`src/rtl/soc_run_ctrl_pkg.sv`:
```
// Shared types and helpers for the SoC run controller: FSM states,
// end-status codes and the saturating cycle-counter increment.
package soc_run_ctrl_pkg;

    localparam int CYCLE_CNT_W = 32;

    typedef enum logic [1:0] {
        HOLD  = 2'b00,
        RUN   = 2'b01,
        DRAIN = 2'b10,
        DONE  = 2'b11
    } run_state_e;

    typedef enum logic [1:0] {
        ST_NONE    = 2'b00,
        ST_TRAP    = 2'b01,
        ST_TIMEOUT = 2'b10
    } run_status_e;

    function automatic int max3(input int a, input int b, input int c);
        int m;
        m = a;
        if (b > m) begin
            m = b;
        end else begin
            m = m;
        end
        if (c > m) begin
            m = c;
        end else begin
            m = m;
        end
        return m;
    endfunction

    // Counter sticks at all-ones instead of wrapping back to zero.
    function automatic logic [CYCLE_CNT_W-1:0] sat_inc(input logic [CYCLE_CNT_W-1:0] v);
        logic [CYCLE_CNT_W-1:0] r;
        if (v == {CYCLE_CNT_W{1'b1}}) begin
            r = v;
        end else begin
            r = v + CYCLE_CNT_W'(1);
        end
        return r;
    endfunction

endpackage

```
`src/rtl/soc_run_ctrl.sv`:
```
// Run controller: holds core reset after board reset, runs until a trap (or
// the watchdog when SOC_RUN_CTRL_TIMEOUT_EN is defined), drains, then halts.
module soc_run_ctrl
    import soc_run_ctrl_pkg::*;
#(
    parameter int RST_HOLD_CYCLES = 10,
    parameter int DRAIN_CYCLES    = 10,
    parameter int NUM_HARTS       = 1,
    parameter int TIMEOUT_CYCLES  = 1000000
) (
    input  logic                   i_clk,
    input  logic                   i_rst_n,
    input  logic [NUM_HARTS-1:0]   i_trap,
    input  logic                   i_restart,
    output logic                   o_core_rst_n,
    output logic                   o_done,
    output logic [1:0]             o_status,
    output logic [NUM_HARTS-1:0]   o_trap_mask,
    output logic [CYCLE_CNT_W-1:0] o_cycle_count
);

    localparam int CNT_MAX = max3(RST_HOLD_CYCLES, DRAIN_CYCLES, 1);
    localparam int CNT_W   = $clog2(CNT_MAX) + 1;
    localparam logic [CNT_W-1:0] HOLD_LOAD  = CNT_W'(RST_HOLD_CYCLES - 1);
    localparam logic [CNT_W-1:0] DRAIN_LOAD = CNT_W'((DRAIN_CYCLES > 0) ? (DRAIN_CYCLES - 1) : 0);
    localparam bit DRAIN_NONE = (DRAIN_CYCLES == 0);

    run_state_e             state_r;
    run_status_e            status_r;
    logic [CNT_W-1:0]       cnt_r;
    logic                   core_rst_n_r;
    logic                   done_r;
    logic [NUM_HARTS-1:0]   trap_mask_r;
    logic [CYCLE_CNT_W-1:0] cycle_cnt_r;

    logic                   trap_any_s;
    logic                   timeout_hit_s;
    logic                   cnt_zero_s;
    logic [CYCLE_CNT_W-1:0] cycle_next_s;

    // Per-cycle decode of trap lines, shared counter and next cycle count.
    always_comb begin
        trap_any_s   = |i_trap;
        cnt_zero_s   = (cnt_r == {CNT_W{1'b0}});
        cycle_next_s = sat_inc(cycle_cnt_r);
    end

`ifdef SOC_RUN_CTRL_TIMEOUT_EN
    localparam logic [CYCLE_CNT_W-1:0] TIMEOUT_LAST = CYCLE_CNT_W'(TIMEOUT_CYCLES - 1);

    // Watchdog compares the registered count, so it fires on the TIMEOUT-th RUN edge.
    always_comb begin
        if (cycle_cnt_r == TIMEOUT_LAST) begin
            timeout_hit_s = 1'b1;
        end else begin
            timeout_hit_s = 1'b0;
        end
    end
`else
    assign timeout_hit_s = 1'b0;
`endif

    // Run sequencer with all outputs registered alongside the state.
    always_ff @(posedge i_clk or negedge i_rst_n) begin
        if (!i_rst_n) begin
            state_r      <= HOLD;
            cnt_r        <= HOLD_LOAD;
            core_rst_n_r <= 1'b0;
            done_r       <= 1'b0;
            status_r     <= ST_NONE;
            trap_mask_r  <= {NUM_HARTS{1'b0}};
            cycle_cnt_r  <= {CYCLE_CNT_W{1'b0}};
        end else begin
            case (state_r)
                HOLD: begin
                    if (cnt_zero_s) begin
                        state_r      <= RUN;
                        core_rst_n_r <= 1'b1;
                    end else begin
                        cnt_r <= cnt_r - CNT_W'(1);
                    end
                end
                RUN: begin
                    cycle_cnt_r <= cycle_next_s;
                    if (trap_any_s || timeout_hit_s) begin
                        // A trap on the same edge as the timeout takes priority.
                        if (trap_any_s) begin
                            status_r    <= ST_TRAP;
                            trap_mask_r <= i_trap;
                        end else begin
                            status_r    <= ST_TIMEOUT;
                            trap_mask_r <= {NUM_HARTS{1'b0}};
                        end
                        if (DRAIN_NONE) begin
                            state_r      <= DONE;
                            core_rst_n_r <= 1'b0;
                            done_r       <= 1'b1;
                        end else begin
                            state_r <= DRAIN;
                            cnt_r   <= DRAIN_LOAD;
                        end
                    end
                end
                DRAIN: begin
                    cycle_cnt_r <= cycle_next_s;
                    if (cnt_zero_s) begin
                        state_r      <= DONE;
                        core_rst_n_r <= 1'b0;
                        done_r       <= 1'b1;
                    end else begin
                        cnt_r <= cnt_r - CNT_W'(1);
                    end
                end
                DONE: begin
                    if (i_restart) begin
                        state_r     <= HOLD;
                        cnt_r       <= HOLD_LOAD;
                        done_r      <= 1'b0;
                        status_r    <= ST_NONE;
                        trap_mask_r <= {NUM_HARTS{1'b0}};
                        cycle_cnt_r <= {CYCLE_CNT_W{1'b0}};
                    end
                end
                default: begin
                    state_r      <= HOLD;
                    cnt_r        <= HOLD_LOAD;
                    core_rst_n_r <= 1'b0;
                    done_r       <= 1'b0;
                    status_r     <= ST_NONE;
                    trap_mask_r  <= {NUM_HARTS{1'b0}};
                    cycle_cnt_r  <= {CYCLE_CNT_W{1'b0}};
                end
            endcase
        end
    end

    assign o_core_rst_n  = core_rst_n_r;
    assign o_done        = done_r;
    assign o_status      = status_r;
    assign o_trap_mask   = trap_mask_r;
    assign o_cycle_count = cycle_cnt_r;

endmodule

```
`config.mk`:
```
export PLATFORM = asap7
export DESIGN_NAME = soc_run_ctrl
export DESIGN_NICKNAME = d
export VERILOG_FILES = /design/src/rtl/soc_run_ctrl_pkg.sv /design/src/rtl/soc_run_ctrl.sv
export SDC_FILE = /design/constraint.sdc
export NUM_CORES = 1
export LEC_CHECK = 0
export ABC_AREA = 1
export BUFFER_PORTS_ARGS = -buffer_cell BUFx4_ASAP7_75t_R
export CELL_PAD_IN_SITES_DETAIL_PLACEMENT = 1
export CELL_PAD_IN_SITES_GLOBAL_PLACEMENT = 2
export CORE_ASPECT_RATIO = 1.5
export CORE_UTILIZATION = 41
export CORNER = BC
export DETAILED_ROUTE_END_ITERATION = 10
export PLACE_DENSITY_LB_ADDON = 0.1
export SLEW_MARGIN = 20
export SYNTH_ARGS = -nofsm -noshare
export SYNTH_HDL_FRONTEND = slang
export SYNTH_SLANG_ARGS = --single-unit
```
`constraint.sdc`:
```
# times in ps, capacitances in fF
create_clock -name i_clk -period 571 [get_ports i_clk]
set_input_delay 85.65 -clock i_clk [delete_from_list [all_inputs] [get_ports i_clk]]
set_output_delay 85.65 -clock i_clk [all_outputs]
set_load 1 [all_outputs]
```
==> impl_metrics.yaml, run 1 <==
clocking:
  cts_htree_levels: 2
  numCtsBuffers: 5
  cts_resized: 0
  cts.clk_slew.worst_paths_ps: 20
  cts_setup_buffers: 0
  cts_hold_buf: 0
  cts_tree: "done"
  cts_buffer_depth: 2
  clock-root-buffer: "BUFx4"
  clk_latency_ps: 43
  cts.sinks: 42
power_and_ir_drop:
  p_int_uw: 337
  p_per_area_mw_per_mm2: 11500
  p_clk_frac: 0.101
  pwr-share-comb: 0.528
  leakage_uw: 0.0263
  p_sw_uw: 304
  p_sw_frac: 0.474
  worst_ir_drop_vdd_uv: 2610
  seqPwrFrac: 0.370
critical_path:
  rrSetupSlack_ps: 292
  startpoint_type: "flop"
  rr_startpoint: "state_r[0]"
  criticalPathCategory: "reg2reg"
  rr_worst_depth: 5
  worstPathMaxFanout: 18
  r2r_end: "o_cycle_count[5]"
  arrival_ps: 308
  worst_setup_path_end_kind: "flop"
  required_ps: 600
drt:
  routed_wl_mm: 1.00
  postRouteAntennaNets: 0
  top_layer: "M5"
  routedWlPerCell_um: 1.79
  wl_m4_um: 42
  routed_via_density: 5.72
  wl_m3_um: 602
  first_iter_violations: 26
  vias: 3196
  first_pass_iters: 3
  drc_errors: 0
  wl_m2_um: 329
global_routing:
  overflow: 0
  first_global_vias: 3372
  grtUsageTotal: 0.0787
  grt_max_degree: 43
  grt_pass1_wl_mm: 1.60
sta:
  period_share: 0.489
  tightest_slew_ps: 239
  maxSlewViolCount: 0
  max-slew-margin-rel: 0.252
  holdWs_ps: 37.6
  fin_tns_setup_ps: 0
  max_freq_ghz: 3.58
  setup_violations: 0
  grt_setup_unrepaired: "false"
  clock_skew_ps: 2.86
  hold_violations: 0
  min_period_ps: 279
floorplanning:
  fp-row-count: 48
  fp.dieW_um: 10.8
  fp.dieH_um: 15.2
  core_um2: 113
  io_pins: 41
  die-area_um2: 163
  start_util: 0.420
yosys:
  syn_avg_cell_area_um2: 0.123
  post-synth-top-count-cell: "NAND2x1"
  synth.yosys.warnings: 1
  synth_area_leaders: "DFFASRHQNx1, NAND2x1, OAI21x1"
  yosysSeqAreaShare: 0.336
  synth_top_area_share: 0.336
  ys_ff_latch: 42
  syn_area_um2: 47.3
  yosysTopAreaCell: "DFFASRHQNx1"
  yosys-top-cells-count: "NAND2x1, INVx1, NOR2x1, OAI21x1, DFFASRHQNx1"
  postSynthCellCount: 385
  yosys.cell_types.count: 27
  ys.flop_type: "DFFASRHQNx1"
  async_flop_share: 1.00
placement:
  dpl.cell_count: 551
  io_buffers: 39
  gp_congestion: 0.559
  dp_hpwl_um: 795
hold_path:
  hp-class: "reg2reg"
  min_from: "cnt_r[4]"
  hold_end: "cnt_r[4]"
  hold_depth: 1
outcome:
  outcome: "complete, no violations"
final_layout:
  final_nets: 466
  sequential_cell_area_um2: 15.9
  fillCellCount: 837
  area_delta_synth_final_pct: 17.7
  drive_gt1_frac: 0.156
  finalNonFillerCells: 559
  multiInputGateArea_um2: 27.7
  diodes: 0
job:
  maxCapViolCount: 0
-- routing by layer --
| layer | vias to the layer above | GRT usage |
|---|---|---|
| M7 | - | 0 |
| M6 | 0 | 0 |
| M5 | 0 | 0.0211 |
| M4 | 35 | 0.0163 |
| M3 | 100 | 0.195 |
| M2 | 1764 | 0.141 |
| M1 | 1297 | - |
-- cells in the final DEF (no fill, tap or decap), drive strengths merged --
| cell | synthesis | routed |
|---|---|---|
| NAND2 | 89 | 89 |
| INV | 62 | 64 |
| NOR2 | 62 | 62 |
| OAI21 | 50 | 50 |
| BUF | 10 | 45 |
| DFFASRHQN | 42 | 42 |
| TIEHI | 1 | 42 |
| AO21 | 13 | 13 |
| AND2 | 9 | 9 |
| NAND3 | 9 | 9 |
| AOI21 | 8 | 8 |
| XOR2 | 8 | 8 |
| NOR3 | 8 | 8 |
| OR3 | 4 | 4 |
| AND3 | 3 | 3 |
| AO32 | 2 | 2 |
| OR4 | 2 | 2 |
| XNOR2 | 1 | 1 |
| AND4 | 1 | 1 |
| TIELO | 1 | 1 |
-- through the flow --
| step | instance area, µm² | utilization | setup WS (ps) | power (µW) |
|---|---|---|---|---|
| after floorplan | 49.1 | - | 354 | 489 |
| after detailed placement | 55.0 | 0.488 | 263 | 584 |
| after global placement | 55.0 | 0.488 | 266 | 579 |
| after CTS | 55.7 | 0.495 | 291 | 648 |
| final | 55.7 | 0.495 | 292 | 641 |
| after global routing | 55.7 | 0.495 | 280 | 668 |
-- final cells by class --
| class | count | share of cell area |
|---|---|---|
| Multi-Input combinational cell | 269 | 0.497 |
| Sequential cell | 42 | 0.286 |
| Timing Repair Buffer | 39 | 0.0714 |
| Tap cell | 96 | 0.0502 |
| Inverter | 62 | 0.0487 |
| Tie cell | 43 | 0.0337 |
| Clock buffer | 6 | 0.0105 |
| Clock inverter | 2 | 0.00288 |
-- logic make-up (layout without fill, tap and decap cells) --
family	after synthesis	count (layout)	synth area share
AND/OR/NAND/NOR	187	187	0.383
AO/OA/AOI/OAI	73	73	0.172
buffers and inverters	72	109	0.0767
flip-flops	42	42	0.336
XOR/XNOR	9	9	0.0305
other	2	43	0.00185
-- power by group through the flow --
stage | combinational, µW | sequential (µW) | clock, µW
after floorplan | 263 | 226 | 0
after global placement | 338 | 241 | 0
after detailed placement | 342 | 242 | 0
after CTS | 343 | 239 | 66.9
after global routing | 355 | 243 | 69.9
final | 339 | 237 | 65.0
-- registers in the layout (all words and copies together), names as in the netlist --
| signal | cells |
|---|---|
| o_cycle_count | 32 |
| state_r | 2 |
| cnt_r | 5 |
| o_status | 1 |
| o_core_rst_n | 1 |
| o_done | 1 |
-- how the worst max path moves through the flow --
stage,endpoint,cells past startpoint,from
3_3_place_gp,o_cycle_count[1],6,i_restart
5_1_grt,o_cycle_count[3],5,state_r[0]
3_5_place_dp,o_cycle_count[3],6,i_restart
2_1_floorplan,o_cycle_count[12],8,o_cycle_count[0]
4_1_cts,o_cycle_count[5],5,state_r[0]
6_report,o_cycle_count[5],5,state_r[0]
-- critical path, cell delays in order (launching register included) --
cell,delay [ps]
DFFASRHQNx1,62
NOR2x1,16
AND2x2,18
AO21x1,76
NOR2x2,66
OAI21x1,19
Note: power is estimated with default switching activity, not from simulation.
==> inputs of run 2 (changes only) <==
--- a/config.mk
+++ b/config.mk
@@ -5,12 +5,12 @@
 export SDC_FILE = /design/constraint.sdc
 export NUM_CORES = 1
 export LEC_CHECK = 0
-export ABC_AREA = 1
+export ABC_AREA = 0
 export BUFFER_PORTS_ARGS = -buffer_cell BUFx4_ASAP7_75t_R
 export CELL_PAD_IN_SITES_DETAIL_PLACEMENT = 1
 export CELL_PAD_IN_SITES_GLOBAL_PLACEMENT = 2
 export CORE_ASPECT_RATIO = 1.5
-export CORE_UTILIZATION = 41
+export CORE_UTILIZATION = 38
 export CORNER = BC
 export DETAILED_ROUTE_END_ITERATION = 10
 export PLACE_DENSITY_LB_ADDON = 0.1
==> constraint.sdc (replaced) <==
# times in ps, capacitances in fF
create_clock -name i_clk -period 280 [get_ports i_clk]
set_input_delay 42 -clock i_clk [delete_from_list [all_inputs] [get_ports i_clk]]
set_output_delay 42 -clock i_clk [all_outputs]
set_load 1 [all_outputs]
==> run 2 against run 1 <==
  * Fmax increased by 7.9%
  * Via count fell by 1.8%
  * Flip-flop and latch count stayed put
  * Routed wire length shrank 0.90%
  * Critical path type unchanged
==> impl_metrics.yaml, run 2 <==
drt:
  routed_via_density: 6.65
  postRouteAntennaNets: 0
  vias: 3138
  first_pass_iters: 3
  drc_errors: 0
  first_iter_violations: 58
  routedWlPerCell_um: 2.11
  routed_wl_um: 994
clocking:
  clk_latency_ps: 43
  cts_htree_levels: 2
  numCtsBuffers: 5
  cts_resized: 0
  cts.clk_slew.worst_paths_ps: 19
  cts_setup_buffers: 0
  cts.sinks: 42
  clock-root-buffer: "BUFx4"
  cts_tree: "done"
  cts_hold_buf: 0
  cts_buffer_depth: 2
floorplanning:
  fp-row-count: 45
  core_um2: 100
  io_pins: 41
  die-area_um2: 149
  fp.dieW_um: 10.3
  start_util: 0.391
  fp.dieH_um: 14.5
critical_path:
  cpPeakStageDelay_ps: 59
  crit_chain: "OR4x1 > OR4x1 > OR4x2 > NAND2x1 > AO32x1"
  criticalPathCategory: "reg2reg"
  crit_slowest_cell: "DFFASRHQNx1"
  cpMostUsedCell: "OR4x1"
  worstPathMaxFanout: 13
  required_ps: 310
  arrival_ps: 288
  worst_setup_path_end_kind: "flop"
  startpoint_type: "flop"
yosys:
  synth_comb_area_leader: "simple AND/OR/NAND/NOR gates"
  synth_area_leaders: "DFFASRHQNx1, INVx1, OR4x1"
  yosysSeqAreaShare: 0.405
  yosysTopAreaCell: "DFFASRHQNx1"
  yosys.cell_types.count: 33
  synth_compound_area_frac: 0.215
  yosys.area_share.simple: 0.284
  ys_ff_latch: 42
  synth-xor-area-share: 0.00816
  synth.yosys.warnings: 1
  post-synth-top-count-cell: "INVx1"
  synth_top_area_share: 0.405
  syn_avg_cell_area_um2: 0.133
  postSynthCellCount: 295
  async_flop_share: 1.00
  synthAdderAreaFrac: 0
  yosys-top-cells-count: "INVx1, DFFASRHQNx1, OR4x1, AO21x1, NOR2x1"
  ys.flop_type: "DFFASRHQNx1"
  syn_area_um2: 39.3
final_layout:
  largest_reg_flops: 32
  layout_common_cells: "INVx1, BUFx4, DFFASRHQNx1, TIEHIx1, OR4x1"
  fillCellCount: 707
  final_common_cell: "INVx1"
  final_nets: 385
  final_area_um2: 48.6
  finalNonFillerCells: 472
  area_delta_synth_final_pct: 23.8
  drive_gt1_frac: 0.296
  diodes: 0
  utilization: 0.485
power_and_ir_drop:
  p_per_area_mw_per_mm2: 17300
  leakage_uw: 0.0251
  worst_ir_drop_vdd_uv: 3330
  power_uw: 840
placement:
  dpl.cell_count: 464
  gp_congestion: 0.559
  place_area_um2: 47.6
  dp_hpwl_um: 741
  io_buffers: 39
outcome:
  outcome: "complete, no violations"
sta:
  max-slew-margin-rel: 0.697
  fin_tns_setup_ps: 0
  min_period_ps: 259
  hold_violations: 0
  maxSlewViolCount: 0
  max_freq_ghz: 3.87
  tightest_slew_ps: 96.8
  clock_skew_ps: 2.97
  setup_violations: 0
  grt_setup_unrepaired: "false"
  period_share: 0.924
global_routing:
  first_global_vias: 3064
  grtUsageTotal: 0.0824
  grt_pass1_wl_mm: 1.57
  overflow: 0
  grt_max_degree: 43
job:
  maxCapViolCount: 0
hold_path:
  hp-class: "in2async"
-- run 2: cell types whose count changed in the layout (fill, tap and decap cells not counted), moves of 14 or more --
| cell | previous run | this run |
|---|---|---|
| BUFx3 | 0 | 14 |
| INVx1 | 62 | 48 |
| NAND2x1 | 87 | 12 |
| NOR2x1 | 58 | 16 |
| OAI21x1 | 50 | 3 |
| OR4x1 | 2 | 20 |
-- run 2: final cells by class --
class / count / area [µm²] / area share
clock buffers: 8 / 0.991 / 0.0204
repair buffers: 53 / 5.21 / 0.107
inverters: 48 / 2.10 / 0.0432
flip-flops and latches: 42 / 15.9 / 0.327
multi-input cells: 188 / 19.9 / 0.409
well taps: 90 / 2.62 / 0.0540
tie cells: 43 / 1.88 / 0.0387
-- run 2: logic make-up after synthesis --
group,Yosys count
simple gates,114
compound gates,72
buf+inv,63
flops,42
xor+xnor,2
other cells,2
-- run 2: routing by layer --
layer  part of all wire  routed length (µm)  global-route usage
M3                 0.57                 563               0.193
M4                0.053                  53              0.0189
M7                    0                   0                   0
M2                 0.36                 353               0.163
M6                    0                   0                   0
M5                0.023                  23              0.0207
-- run 2: worst paths after layout --
path	start	to	slack (ps)	depth (start not counted)
min in group i_clk	i_trap	o_status[0]	21	3
max reg2reg	o_cycle_count[17]	o_cycle_count[30]	21	5
min reg2reg	o_status[0]	o_status[0]	42	1
min	i_rst_n	o_core_rst_n	10	1
max	o_cycle_count[17]	o_cycle_count[30]	21	5
max in group asynchronous	i_rst_n	cnt_r[3]	229	1
-- run 2: power by group --
part | total (µW) | switching, µW | leakage (µW) | internal (µW)
registers | 228 | 32.7 | 0.00434 | 195
clock network | 164 | 76.7 | 0.000805 | 87.4
logic | 448 | 252 | 0.0199 | 196
-- run 2: worst max-delay path: cells and delay by family, from the launching register on --
kind             cells  cell delay (ps)
AO/OA/AOI/OAI        1               30
flip-flops           1               59
AND/OR/NAND/NOR      4              154
-- run 2: through the flow --
stage	worst slack, ps	hold slack (ps)
after floorplan	35.0	16.2
after global placement	27.4	41.6
after detailed placement	22.2	41.8
after CTS	20.7	10.9
after global routing	11.6	12.1
final	21.3	10.1
==> inputs of run 3 (changes only) <==
--- a/config.mk
+++ b/config.mk
@@ -13,7 +13,7 @@
 export CORE_UTILIZATION = 38
 export CORNER = BC
 export DETAILED_ROUTE_END_ITERATION = 10
-export PLACE_DENSITY_LB_ADDON = 0.1
+export PLACE_DENSITY = 0.82
 export SLEW_MARGIN = 20
 export SYNTH_ARGS = -nofsm -noshare
 export SYNTH_HDL_FRONTEND = slang
==> run 3 against run 2 <==
  * Flip-flop and latch count unchanged
  * Clock skew is 0.48 ps lower
  * Count of clock-buffer cells in the layout down 1
  * Non-clock buffer count stayed put
  * First-iteration DRC count up 43%
  * Critical endpoint is now o_cycle_count[25]
  * Largest power group unchanged
  * Highest routed layer unchanged
==> impl_metrics.yaml, run 3 (synthesis gave the netlist of run 2 again) <==
final_layout:
  drive_gt1_frac: 0.296
  final_nets: 385
  layout_common_cells: "INVx1, BUFx4, DFFASRHQNx1, TIEHIx1, OR4x1"
  diodes: 0
  final_common_cell: "INVx1"
  finalNonFillerCells: 472
  area_delta_synth_final_pct: 23.9
  largest_reg_flops: 32
  fillCellCount: 710
floorplanning:
  start_util: 0.391
  io_pins: 41
  die-area_um2: 149
  core_um2: 100
  fp.dieH_um: 14.5
  fp.dieW_um: 10.3
  fp-row-count: 45
power_and_ir_drop:
  worst_ir_drop_vdd_uv: 4030
  p_per_area_mw_per_mm2: 17400
  power_uw: 850
  leakage_uw: 0.0250
job:
  maxCapViolCount: 0
drt:
  routed_wl_um: 974
  routed_via_density: 6.58
  routedWlPerCell_um: 2.06
  drc_errors: 0
  first_iter_violations: 83
  first_pass_iters: 4
  vias: 3108
  postRouteAntennaNets: 0
placement:
  io_buffers: 39
  gp_congestion: 0.581
  dp_hpwl_um: 740
  dpl.cell_count: 464
critical_path:
  rr_startpoint: "o_cycle_count[3]"
  arrival_ps: 295
  cpPeakStageDelay_ps: 55
  cpMostUsedCell: "OR4x2"
  criticalPathCategory: "reg2reg"
  required_ps: 310
  worst_setup_path_end_kind: "flop"
  rrSetupSlack_ps: 15
  rr_worst_depth: 5
  crit_path_end: "o_cycle_count[25]"
  r2r_end: "o_cycle_count[25]"
  crit_chain: "OR4x2 > OR4x2 > OR4x2 > NAND2x1 > OA22x2"
  crit_slowest_cell: "DFFASRHQNx1"
  worstPathMaxFanout: 13
  startpoint_type: "flop"
  crit_start: "o_cycle_count[3]"
global_routing:
  grtUsageTotal: 0.0809
  grt_max_degree: 43
  first_global_vias: 3035
  grt_pass1_wl_mm: 1.54
  overflow: 0
sta:
  grt_setup_unrepaired: "false"
  min_period_ps: 265
  hold_violations: 0
  maxSlewViolCount: 0
  fin_tns_setup_ps: 0
  period_share: 0.945
  max_freq_ghz: 3.78
  max-slew-margin-rel: 0.727
  tightest_slew_ps: 87.3
  clock_skew_ps: 2.49
  setup_violations: 0
clocking:
  cts.sinks: 42
  cts.clk_slew.worst_paths_ps: 19
  cts_hold_buf: 0
  numCtsBuffers: 5
  cts_setup_buffers: 0
  cts_resized: 0
  clk_latency_ps: 43
  cts_htree_levels: 2
  cts_buffer_depth: 2
  clock-root-buffer: "BUFx4"
  cts_tree: "done"
hold_path:
  hp-class: "in2async"
outcome:
  outcome: "complete, no violations"
## run 3: cell count changes in the layout (fill, tap and decap cells not counted), sizes merged
cell | previous run | this run
BUF | 61 | 60
INV | 48 | 49
## run 3: where the power goes
part	internal, µW	leakage [µW]	switching [µW]
sequential	195	0.00434	34.1
clock	92.8	0.000886	79.6
combinational	201	0.0198	248
total	488	0.0250	361
## run 3: worst min path at each step
stage	from	to	slack, ps
5_1_grt	i_rst_n	o_cycle_count[20]	11
3_3_place_gp	o_status[0]	o_status[0]	41
4_1_cts	i_rst_n	o_cycle_count[25]	12
3_5_place_dp	o_status[0]	o_status[0]	42
6_report	i_rst_n	o_cycle_count[23]	11
2_1_floorplan	i_rst_n	cnt_r[0]	16
## run 3: worst max-delay path: cells and delay by family, from the launching register on
family	cells	cell delay [ps]
DFF	1	55
AOI/OAI and AO/OA	1	30
and+or+nand+nor	4	163
## run 3: cell type report
cell class              count  area (µm²)  share of cell area
multi-input cells         188        19.9               0.409
tie cells                  43        1.88              0.0386
inverters                  48        2.10              0.0431
repair buffers             53        5.21               0.107
flip-flops and latches     42        15.9               0.327
clock buffers               7       0.977              0.0201
well taps                  90        2.62              0.0539
clock inverters             1      0.0729             0.00150
## run 3: per-stage QoR
step                       util  hold WS, ps  setup WS, ps  instance area [µm²]
after floorplan               -         16.2          35.0                 41.1
after global placement    0.475         41.5          25.4                 47.6
after detailed placement  0.475         41.7          21.1                 47.6
after CTS                 0.485         12.0          17.8                 48.7
after global routing      0.485         11.1          9.19                 48.7
final                     0.485         10.6          15.5                 48.7
## run 3: layer usage
layer | vias to the layer above | global-route usage | wire length, µm
M4 | 28 | 0.0160 | 48
M2 | 1781 | 0.155 | 348
M7 | - | 0 | 0
M5 | 0 | 0.0207 | 21
M3 | 126 | 0.195 | 556
M1 | 1173 | - | -
M6 | 0 | 0 | 0
